<file path="src/rtl/mem_march_initiator.sv">
// mem_march_initiator: march BIST initiator; writes pattern to all words, reads back, reports errors. Ports: clk/rst, start/invert control, busy/done/pass/err_count/first_err_addr status, mem_* bus.
module mem_march_initiator #(
  parameter int DW = 8,
  parameter int AW = 5,
  parameter logic [DW-1:0] SEED = DW'(8'hA5)
) (
  input  logic          clk,
  input  logic          rst,
  input  logic          start,
  input  logic          invert,
  output logic          busy,
  output logic          done,
  output logic          pass,
  output logic [AW:0]   err_count,
  output logic [AW-1:0] first_err_addr,
  output logic          mem_write,
  output logic          mem_read,
  output logic [AW-1:0] mem_addr,
  output logic [DW-1:0] mem_data_in,
  input  logic [DW-1:0] mem_data_out
);
  typedef enum logic [2:0] {IDLE, WRITE, READ, DRAIN, DONE} state_t;
  localparam logic [AW-1:0] LAST = '1;
  state_t state;
  logic inv, cmp_valid;
  logic [DW-1:0] exp_q;
  logic [AW-1:0] cmp_addr;
  function automatic logic [DW-1:0] pat(input logic [AW-1:0] a, input logic i);
    return DW'(a) ^ SEED ^ {DW{i}};
  endfunction
  assign busy = (state == WRITE) || (state == READ) || (state == DRAIN);
  assign done = state == DONE;
  assign pass = done && (err_count == '0);
  // mem_addr doubles as the address counter; it is 0 outside WRITE/READ.
  always_ff @(posedge clk) begin
    if (rst) begin
      state <= IDLE;
      inv <= 1'b0;
      cmp_valid <= 1'b0;
      exp_q <= '0;
      cmp_addr <= '0;
      err_count <= '0;
      first_err_addr <= '0;
      mem_write <= 1'b0;
      mem_read <= 1'b0;
      mem_addr <= '0;
      mem_data_in <= '0;
    end else begin
      // err_count is zero until the first mismatch, so it doubles as the err flag.
      if (cmp_valid && mem_data_out != exp_q) begin
        err_count <= err_count + 1'b1;
        if (err_count == '0) first_err_addr <= cmp_addr;
      end
      cmp_valid <= 1'b0;
      case (state)
        IDLE, DONE: if (start) begin
          state <= WRITE;
          inv <= invert;
          mem_write <= 1'b1;
          mem_addr <= '0;
          mem_data_in <= pat('0, invert);
          err_count <= '0;
          first_err_addr <= '0;
        end
        WRITE: begin
          mem_addr <= mem_addr + 1'b1;
          mem_data_in <= pat(mem_addr + 1'b1, inv);
          if (mem_addr == LAST) begin
            state <= READ;
            mem_write <= 1'b0;
            mem_read <= 1'b1;
            mem_data_in <= '0;
          end
        end
        READ: begin
          cmp_valid <= 1'b1;
          exp_q <= pat(mem_addr, inv);
          cmp_addr <= mem_addr;
          mem_addr <= mem_addr + 1'b1;
          if (mem_addr == LAST) begin
            state <= DRAIN;
            mem_read <= 1'b0;
          end
        end
        DRAIN: state <= DONE;
        default: state <= IDLE;
      endcase
    end
  end
endmodule

</file>
<file path="config.mk">
export PLATFORM = asap7
export DESIGN_NAME = mem_march_initiator
export DESIGN_NICKNAME = d
export VERILOG_FILES = /design/src/rtl/mem_march_initiator.sv
export SDC_FILE = /design/constraint.sdc
export NUM_CORES = 1
export LEC_CHECK = 0
export ABC_AREA = 1
export BUFFER_PORTS_ARGS = -buffer_cell BUFx2_ASAP7_75t_R
export CAP_MARGIN = 5
export CORE_MARGIN = 1.2
export CORE_UTILIZATION = 58
export CORNER = BC
export CTS_BUF_LIST = BUFx4_ASAP7_75t_R BUFx8_ASAP7_75t_R
export DETAILED_ROUTE_END_ITERATION = 7
export PLACE_DENSITY_LB_ADDON = 0.2
export SLEW_MARGIN = 30
export SYNTH_ARGS = -nofsm -noshare
export SYNTH_HDL_FRONTEND = slang
export SYNTH_SLANG_ARGS = --single-unit
</file>
<file path="constraint.sdc">
# times in ps, capacitances in fF
create_clock -name clk -period 215 [get_ports clk]
set_input_delay 43 -clock clk [delete_from_list [all_inputs] [get_ports clk]]
set_output_delay 43 -clock clk [all_outputs]
set_load 1 [all_outputs]
</file>
==> results.md, run 1 <==
- Level count of the clock H-tree: 2
- Row count: 27
- Synthesized area: 32.7 um^2
- Hold Path Stages: 2
- Ratio of routed vias to standard cells: 6.11
- Largest net degree at the start of global routing: 16
- Total of max-cap violations: 0
- Detailed-placement wirelength estimate: 424 um
- Final count of hold timing violations: 0
- Worst setup path category: reg2out
- Area Overhead vs Synth: 15.9%
- Leak pwr: 0.0250 uW
- Core box area: 54.3 um^2
- Remaining number of nets flagged by the antenna check after routing: 0
- CP Capture Type: primary output
- Number of synthesized register bits: 42
- Setup violators final: 0
- Highest ir drop seen on vdd: 4.35 mV
- Nature of the critical path startpoint: register
- Max Clock Skew: 2.39 ps
- Clock Latency Late Sink: 42 ps
- Final-report max-slew violation count: 0
- Biggest fanout along the worst timing path: 5
- Via count: 2,194
- Fmax: 4.87 GHz
- Starting density of the core: 0.603
- Wire length of the first global-routing pass: 893 um
- Vias in the first global route: 2,122
- Post-Synthesis Mean Instance Area: 0.126 um^2
- Final routed DRC violation total: 0
- Number of nets produced by synthesis: 271
- Setup slack of the most critical reg-to-reg path: 29 ps
- Post-Layout Cell Count: 359
- Status: complete, no violations
- Setup slack at placement: 29.1 ps
- Worst min-delay path category: in2reg
- Total Routing Usage GR: 0.0685
- Die Footprint: 98.3 um^2
- Total wire length after detailed routing: 537 um
- Required time at the worst-slack endpoint: 172 ps
- Clk sinks: 42
- Part of the Yosys area used for sequential elements: 0.374
- I/O pin cnt: 41
- Fraction of layout cells with a size suffix above 1: 0.420
- Cells after synthesis: 259
- Die outline width: 9.91 um
- Reg clk slew, reported paths: 18 ps
- Hold-fix buffers, CTS: 0
- Number of buffer cells added on primary ports: 40
- Die Span Y: 9.91 um
- Detail-routed net length per standard cell: 1.50 um
- Final estimated routing congestion in global placement: 0.533
- Number of iterations in the first detailed-routing pass: 2
- Syn. warnings: 1
- Grt total ovfl: 0
- Hold Slack: 15.3 ps
- Most common cell after layout, fill and taps aside: DFFHQNx1_ASAP7_75t_R
- Maximum clock path buffer count: 2
- Number of design-rule violations left by the first detailed-router iteration: 40
- NumNets Final: 316
- Minimum clock period after layout: 205 ps
- Accumulated negative setup slack: 0 ps
- Final Worst Setup Slack: 9.54 ps
- Period utilisation layout: 0.956
- PD cells: 16,700 nW/um^2
- Worst reg2reg path depth: 8
- Placed cell count: 350
- Layout filler cell count: 326
- N_diodes: 0
- Root buf cell: BUFx4_ASAP7_75t_R
- Most frequent cells in the layout: DFFHQNx1_ASAP7_75t_R (42), INVx1_ASAP7_75t_R (41), BUFx2_ASAP7_75t_R (40)
- Post-synth cell types: 27
- Worst EP arrival: 162 ps
- Headroom to the max-slew limit: 0.779
- Clock tree from TritonCTS: built
- Unrepaired setup endpoints after global routing: no
- Slew of the pin with the lowest slew margin: 70.8 ps
- Number of buffers inserted during clock tree synthesis: 5
-- critical path: stages, from the launching register on --
cell and delay (ps):
DFFHQNx1_ASAP7_75t_R 41, INVx2_ASAP7_75t_R 12, OR4x1_ASAP7_75t_R 29, NOR2x1_ASAP7_75t_R 10, AND2x2_ASAP7_75t_R 15, BUFx2_ASAP7_75t_R 13
-- per-layer routing --
metal  share of wire  routed length, um  GRT usage  vias up
M4             0.084                 45     0.0255       26
M3              0.47                255      0.136       95
M1                 -                  -          -      902
M6                 0                  0          0        0
M5             0.035                 19     0.0222        0
M7                 0                  0          0        -
M2              0.40                215      0.150     1171
-- timing repair --
action / CTS / global route
endpoints found under the setup margin: 1 / 1
gates cloned: 0 / 0
endpoints found under the hold margin: 0 / 0
setup buffers: 0 / 1
resized for setup: 1 / 0
-- synthesized netlist by cell type (all sizes together) --
master	number	area, um^2
OAI21	8	0.933
AOI21	18	2.10
AND3	9	0.802
OR2	2	0.204
BUF	8	0.598
INV	46	2.08
OR3	2	0.175
OR4	3	0.306
NAND2	25	2.42
NOR2	23	2.48
NAND3	1	0.160
AO21	16	1.40
XNOR2	5	0.802
OA211	5	0.583
DFFHQN	42	12.2
AND2	14	1.28
AOI22	2	0.292
XOR2	14	2.25
OA21	16	1.63
-- sequential cells by signal, summed over array words and instances (netlist names) --
signal and count:
err_count 6, first_err_addr 5, state 3, exp_q 7
mem_addr 5, mem_data_in 7, inv 1, cmp_valid 1
mem_read 1, cmp_addr 5, mem_write 1
-- logic make-up (layout without fill, tap and decap cells) --
kind of cell	count (synthesis)	in the layout	share of synthesized area
and+or+nand+nor	79	79	0.239
AOI/OAI and AO/OA	65	65	0.212
buffers and inverters	54	100	0.0819
DFF	42	42	0.374
xor gates and xnor gates	19	19	0.0931
-- path summary, 6_finish.rpt --
path                                       end          from
worst min register to register        exp_q[4]      exp_q[4]
worst max-delay path                      pass  err_count[4]
worst max register to register  mem_data_in[0]   mem_addr[0]
worst min-delay path                 cmp_valid           rst
-- where the power goes --
| part | switching [uW] | total [uW] | internal [uW] |
|---|---|---|---|
| sequential | 11.3 | 322 | 311 |
| clock | 97.4 | 178 | 80.3 |
| combinational | 73.1 | 134 | 60.6 |
| total | 182 | 634 | 452 |
-- per-stage QoR --
step / util / instance area [um^2] / total power (uW)
4_1_cts: 0.697 / 37.9 / 636
3_3_place_gp: 0.683 / 37.1 / 467
5_1_grt: 0.699 / 38.0 / 649
2_1_floorplan: - / 32.7 / 440
6_report: 0.699 / 38.0 / 634
3_5_place_dp: 0.683 / 37.1 / 468
-- cell type report --
class / instances / area [um^2] / share of cell area
clock buffer: 7 / 0.714 / 0.0188
clock inverter: 1 / 0.0729 / 0.00192
inverter: 46 / 2.10 / 0.0553
multi-input combinational: 163 / 17.8 / 0.469
sequential: 42 / 12.2 / 0.323
tap: 54 / 1.57 / 0.0415
timing repair buffer: 46 / 3.44 / 0.0906
Power figures use the tool's default switching activity.
==> run 2: changes to the inputs <==
PLACE_DENSITY = 0.92   (was not set)
PLACE_DENSITY_LB_ADDON = not set   (was 0.2)
RECOVER_POWER = 25   (was not set)
SKIP_LAST_GASP = 1   (was not set)
==> results.md, run 2 (same netlist as run 1, synthesis figures left out) <==
- Leak pwr: 0.0249 uW
- Hold-fix buffers, CTS: 0
- Hold Slack: 15.7 ps
- Die outline width: 9.91 um
- Total wire length after detailed routing: 517 um
- Setup violators final: 0
- Total of max-cap violations: 0
- Required time at the worst-slack endpoint: 172 ps
- Grt total ovfl: 0
- Biggest fanout along the worst timing path: 4
- Total Routing Usage GR: 0.0675
- Highest ir drop seen on vdd: 3.90 mV
- Reg clk slew, reported paths: 17 ps
- Final estimated routing congestion in global placement: 0.532
- Area after DPL: 37.1 um^2
- Period utilisation layout: 0.952
- Most common cell after layout, fill and taps aside: DFFHQNx1_ASAP7_75t_R
- CP Capture Type: primary output
- Core box area: 54.3 um^2
- Setup slack at placement: 30.6 ps
- Root buf cell: BUFx4_ASAP7_75t_R
- Detail-routed net length per standard cell: 1.44 um
- N_diodes: 0
- Unrepaired setup endpoints after global routing: no
- Ratio of routed vias to standard cells: 5.93
- Detailed-placement wirelength estimate: 410 um
- Final count of hold timing violations: 0
- Layout filler cell count: 287
- Number of iterations in the first detailed-routing pass: 4
- Vias in the first global route: 2,018
- Minimum clock period after layout: 205 ps
- Starting density of the core: 0.603
- Accumulated negative setup slack: 0 ps
- NumNets Final: 316
- Slew of the pin with the lowest slew margin: 68.4 ps
- Most frequent cells in the layout: DFFHQNx1_ASAP7_75t_R (42), INVx1_ASAP7_75t_R (41), BUFx2_ASAP7_75t_R (41)
- Die Span Y: 9.91 um
- Area Overhead vs Synth: 15.9%
- Clock Latency Late Sink: 42 ps
- I/O pin cnt: 41
- Final Cell Area: 38.0 um^2
- Final routed DRC violation total: 0
- PD cells: 16,600 nW/um^2
- Placed cell count: 350
- Largest net degree at the start of global routing: 16
- Max Clock Skew: 2.34 ps
- Post-Layout Cell Count: 359
- Maximum clock path buffer count: 2
- Top Registers: exp_q (7), mem_data_in (7), err_count (6)
- Number of buffers inserted during clock tree synthesis: 5
- Die Footprint: 98.3 um^2
- Level count of the clock H-tree: 2
- Row count: 27
- Nature of the critical path startpoint: register
- Worst min-delay path category: in2reg
- Final-report max-slew violation count: 0
- Headroom to the max-slew limit: 0.786
- Worst setup path category: reg2out
- Number of buffer cells added on primary ports: 40
- Final Worst Setup Slack: 10.2 ps
- Status: complete, no violations
- Number of design-rule violations left by the first detailed-router iteration: 37
- Wire length of the first global-routing pass: 875 um
- Clk sinks: 42
- Fmax: 4.88 GHz
- Worst EP arrival: 162 ps
- Remaining number of nets flagged by the antenna check after routing: 0
- Via count: 2,129
- Clock tree from TritonCTS: built
- Fraction of layout cells with a size suffix above 1: 0.420
run 2: changes by cell type in the layout (fill, tap and decap cells not counted):
cell / previous run / this run
BUFx3_ASAP7_75t_R: 6 / 5
BUFx2_ASAP7_75t_R: 40 / 41
run 2: path summary, 6_finish.rpt:
path,from,to,slack (ps),depth (start not counted)
min,rst,cmp_valid,16,2
min reg2reg,exp_q[4],exp_q[4],38,1
max reg2reg,mem_addr[0],mem_data_in[0],31,8
max,state[2],pass,10,4
run 2: layout make-up:
class                           instances  area, um^2  area share
Inverter                               46        2.10      0.0553
Clock buffer                            7       0.714      0.0188
Multi-Input combinational cell        163        17.8       0.469
Clock inverter                          1      0.0729     0.00192
Sequential cell                        42        12.2       0.323
Tap cell                               54        1.57      0.0415
Timing Repair Buffer                   46        3.43      0.0903
run 2: metrics by stage:
step,total power (uW),utilization
after floorplan,440,-
after global placement,466,0.683
after detailed placement,467,0.683
after CTS,634,0.697
after global routing,648,0.699
final,631,0.699
run 2: per-layer routing:
metal,part of all wire,GRT usage,vias up,wire (um)
M1,-,-,902,-
M4,0.083,0.0271,25,43
M7,0,0,-,0
M5,0.044,0.0269,0,23
M2,0.40,0.148,1118,206
M6,0,0,0,0
M3,0.47,0.129,84,243
run 2: power breakdown:
group	total [uW]	switching, uW	internal [uW]
sequential	323	11.3	311
combinational	133	72.6	60.6
clock	175	95.2	80.2
run 2: what timing repair did:
item,in CTS,in global routing
endpoints found under the hold margin,0,0
endpoints found under the setup margin,0,1
setup buffers,0,1
gates resized for setup,0,1
run 2: worst max-delay path, stage by stage (launching register included):
cell	delay (ps)
DFFHQNx1_ASAP7_75t_R	44
INVx1_ASAP7_75t_R	18
AND3x1_ASAP7_75t_R	26
AND2x2_ASAP7_75t_R	17
BUFx2_ASAP7_75t_R	13
==> run 3: changes to the inputs <==
ABC_AREA = 0   (was 1)
CTS_BUF_LIST = BUFx4_ASAP7_75t_R   (was BUFx4_ASAP7_75t_R BUFx8_ASAP7_75t_R)
==> results.md, run 3 <==
- Grt total ovfl: 0
- PD cells: 15,100 nW/um^2
- Top cell type's share of synthesized area: 0.377
- Detailed-placement wirelength estimate: 454 um
- Clock tree from TritonCTS: built
- Biggest fanout along the worst timing path: 4
- Row count: 27
- Core box area: 53.9 um^2
- Total of max-cap violations: 0
- Reg clk slew, reported paths: 19 ps
- Clock Latency Late Sink: 42 ps
- Vias in the first global route: 2,155
- Most common cell after layout, fill and taps aside: DFFHQNx1_ASAP7_75t_R
- Adder-cell share of the synthesized area: 0
- Compound-cell area share of the yosys netlist: 0.249
- Minimum clock period after layout: 209 ps
- Clk pwr share: 0.293
- Clk sinks: 42
- Layout filler cell count: 285
- GRT busiest layer: M2
- I/O pin cnt: 41
- Most common cell in the netlist: DFFHQNx1_ASAP7_75t_R
- Worst setup path category: reg2out
- Most frequent cells after synthesis: DFFHQNx1_ASAP7_75t_R (42), INVx1_ASAP7_75t_R (39), NAND2x1_ASAP7_75t_R (20), OA211x2_ASAP7_75t_R (18), AO21x1_ASAP7_75t_R (16)
- Kind of cell adding the most delay to the critical path: simple AND/OR/NAND/NOR gates
- NumNets Final: 308
- Ys flop type: DFFHQNx1_ASAP7_75t_R
- Final routed DRC violation total: 0
- Die Footprint: 97.8 um^2
- Sw Share: 0.272
- Leak pwr: 0.0249 uW
- Nature of the critical path startpoint: register
- Parity-gate share of the synthesized area counting xor and xnor cells: 0.0758
- Slowest stage cell, crit path: DFFHQNx1_ASAP7_75t_R
- Remaining number of nets flagged by the antenna check after routing: 0
- Total wire length after detailed routing: 568 um
- Top Registers: exp_q (7), mem_data_in (7), err_count (6)
- Biggest area contributors in the synthesized netlist: DFFHQNx1_ASAP7_75t_R (38%), OA211x2_ASAP7_75t_R (6.5%), NAND2x1_ASAP7_75t_R (5.4%)
- Final-report max-slew violation count: 0
- Crit-path max cell delay: 48 ps
- Post-Synthesis Mean Instance Area: 0.128 um^2
- Ratio of routed vias to standard cells: 6.47
- Level count of the clock H-tree: 2
- Setup violators final: 0
- Reported net switching power: 153 uW
- Async set-reset flop share out of synthesis: 0
- Final Worst Setup Slack: 5.88 ps
- Part of the Yosys area used for sequential elements: 0.377
- Via count: 2,272
- Worst min-delay path category: in2reg
- Crit-path cells: AND4x1, AND3x1, AND2x2, BUFx2
- Number of design-rule violations left by the first detailed-router iteration: 65
- Util after Layout: 0.692
- Relative contribution of sequential cells to total power: 0.553
- Number of nets produced by synthesis: 267
- Fmax: 4.78 GHz
- Max Clock Skew: 2.28 ps
- Most frequent cells in the layout: DFFHQNx1_ASAP7_75t_R (42), BUFx2_ASAP7_75t_R (40), INVx1_ASAP7_75t_R (39)
- Status: complete, no violations
- Starting density of the core: 0.603
- Total Routing Usage GR: 0.0730
- Die Span Y: 9.89 um
- Number of buffers and inverters on the critical path: 1
- Worst EP arrival: 166 ps
- Area fraction in and, or, nand and nor cells after synthesis: 0.202
- Hold Slack: 15.0 ps
- Number of synthesized register bits: 42
- M4 usage: 0.0296
- Largest net degree at the start of global routing: 18
- Highest ir drop seen on vdd: 3.77 mV
- Post-synth top area cell: DFFHQNx1_ASAP7_75t_R
- Die outline width: 9.89 um
- Area Overhead vs Synth: 14.8%
- Cell-internal power: 409 uW
- Headroom to the max-slew limit: 0.749
- Number of buffer cells added on primary ports: 40
- Share of total power in combinational logic: 0.154
- CP Capture Type: primary output
- Number of buffers inserted during clock tree synthesis: 5
- Syn. warnings: 1
- Root buf cell: BUFx4_ASAP7_75t_R
- Post-synth cell types: 30
- Period utilisation layout: 0.973
- N_diodes: 0
- Wire length of the first global-routing pass: 936 um
- Setup slack at placement: 18.8 ps
- Fraction of layout cells with a size suffix above 1: 0.387
- GR Layer Usage M2: 0.153
- Number of iterations in the first detailed-routing pass: 4
- Detail-routed net length per standard cell: 1.62 um
- Required time at the worst-slack endpoint: 172 ps
- Synthesized area: 32.5 um^2
- Slew of the pin with the lowest slew margin: 80.4 ps
- Maximum clock path buffer count: 2
- Dominant combinational cell family by area after synthesis: compound AO/OA/AOI/OAI gates
- M3 Use GR: 0.142
- Final estimated routing congestion in global placement: 0.563
- Final count of hold timing violations: 0
- Cells after synthesis: 255
## run 3: cells by family after synthesis
kind of cell / after synthesis
AO/OA/AOI/OAI: 70
XOR/XNOR: 15
buffers and inverters: 57
flip-flops: 42
AND/OR/NAND/NOR: 71
## run 3: cell type report
| class | count | area (um^2) | area share |
|---|---|---|---|
| sequential | 42 | 12.2 | 0.328 |
| clock buffer | 5 | 0.510 | 0.0137 |
| inverter | 40 | 1.76 | 0.0473 |
| tap | 54 | 1.57 | 0.0422 |
| multi-input combinational | 156 | 17.1 | 0.459 |
| clock inverter | 3 | 0.204 | 0.00547 |
| timing repair buffer | 51 | 3.88 | 0.104 |
## run 3: final timing paths
check	start	end	slack (ps)	cells after the start
min reg2reg	mem_data_in[2]	mem_data_in[2]	41	1
max	err_count[3]	pass	6	4
min	rst	mem_write	15	2
max reg2reg	state[0]	mem_addr[3]	25	5
## run 3: metrics by stage
stage	setup TNS, ps	power, uW	instance area [um^2]	instances
after CTS	0	562	37.0	348
after floorplan	0	390	32.5	255
after global routing	-0.322	575	37.3	351
final	0	562	37.3	351
after global placement	0	408	36.3	340
after detailed placement	0	409	36.3	340
## run 3: metal layers
| layer | up-vias | routed length [um] |
|---|---|---|
| M5 | 0 | 28 |
| M7 | - | 0 |
| M2 | 1191 | 218 |
| M1 | 921 | - |
| M6 | 0 | 0 |
| M3 | 124 | 271 |
| M4 | 36 | 49 |
## run 3: worst reg2reg max path, stage delays in order, from the launching register on
cell	delay (ps)
DFFHQNx1_ASAP7_75t_R	52
INVx2_ASAP7_75t_R	16
AND3x1_ASAP7_75t_R	51
NOR2x1_ASAP7_75t_R	26
OR3x1_ASAP7_75t_R	26
AOI21x1_ASAP7_75t_R	9
## run 3: power groups by stage
stage / logic [uW] / clock network, uW / registers (uW)
2_1_floorplan: 71.7 / 0 / 318
6_report: 86.8 / 164 / 311
4_1_cts: 87.3 / 164 / 311
3_5_place_dp: 87.0 / 0 / 322
5_1_grt: 91.0 / 173 / 311
3_3_place_gp: 86.1 / 0 / 322
## run 3: what timing repair did
| item | 4_1_cts | 5_1_grt |
|---|---|---|
| endpoints found under the setup margin | 0 | 1 |
| hold buffers | 0 | 0 |
| setup buffers | 0 | 3 |
| resized for setup | 0 | 0 |
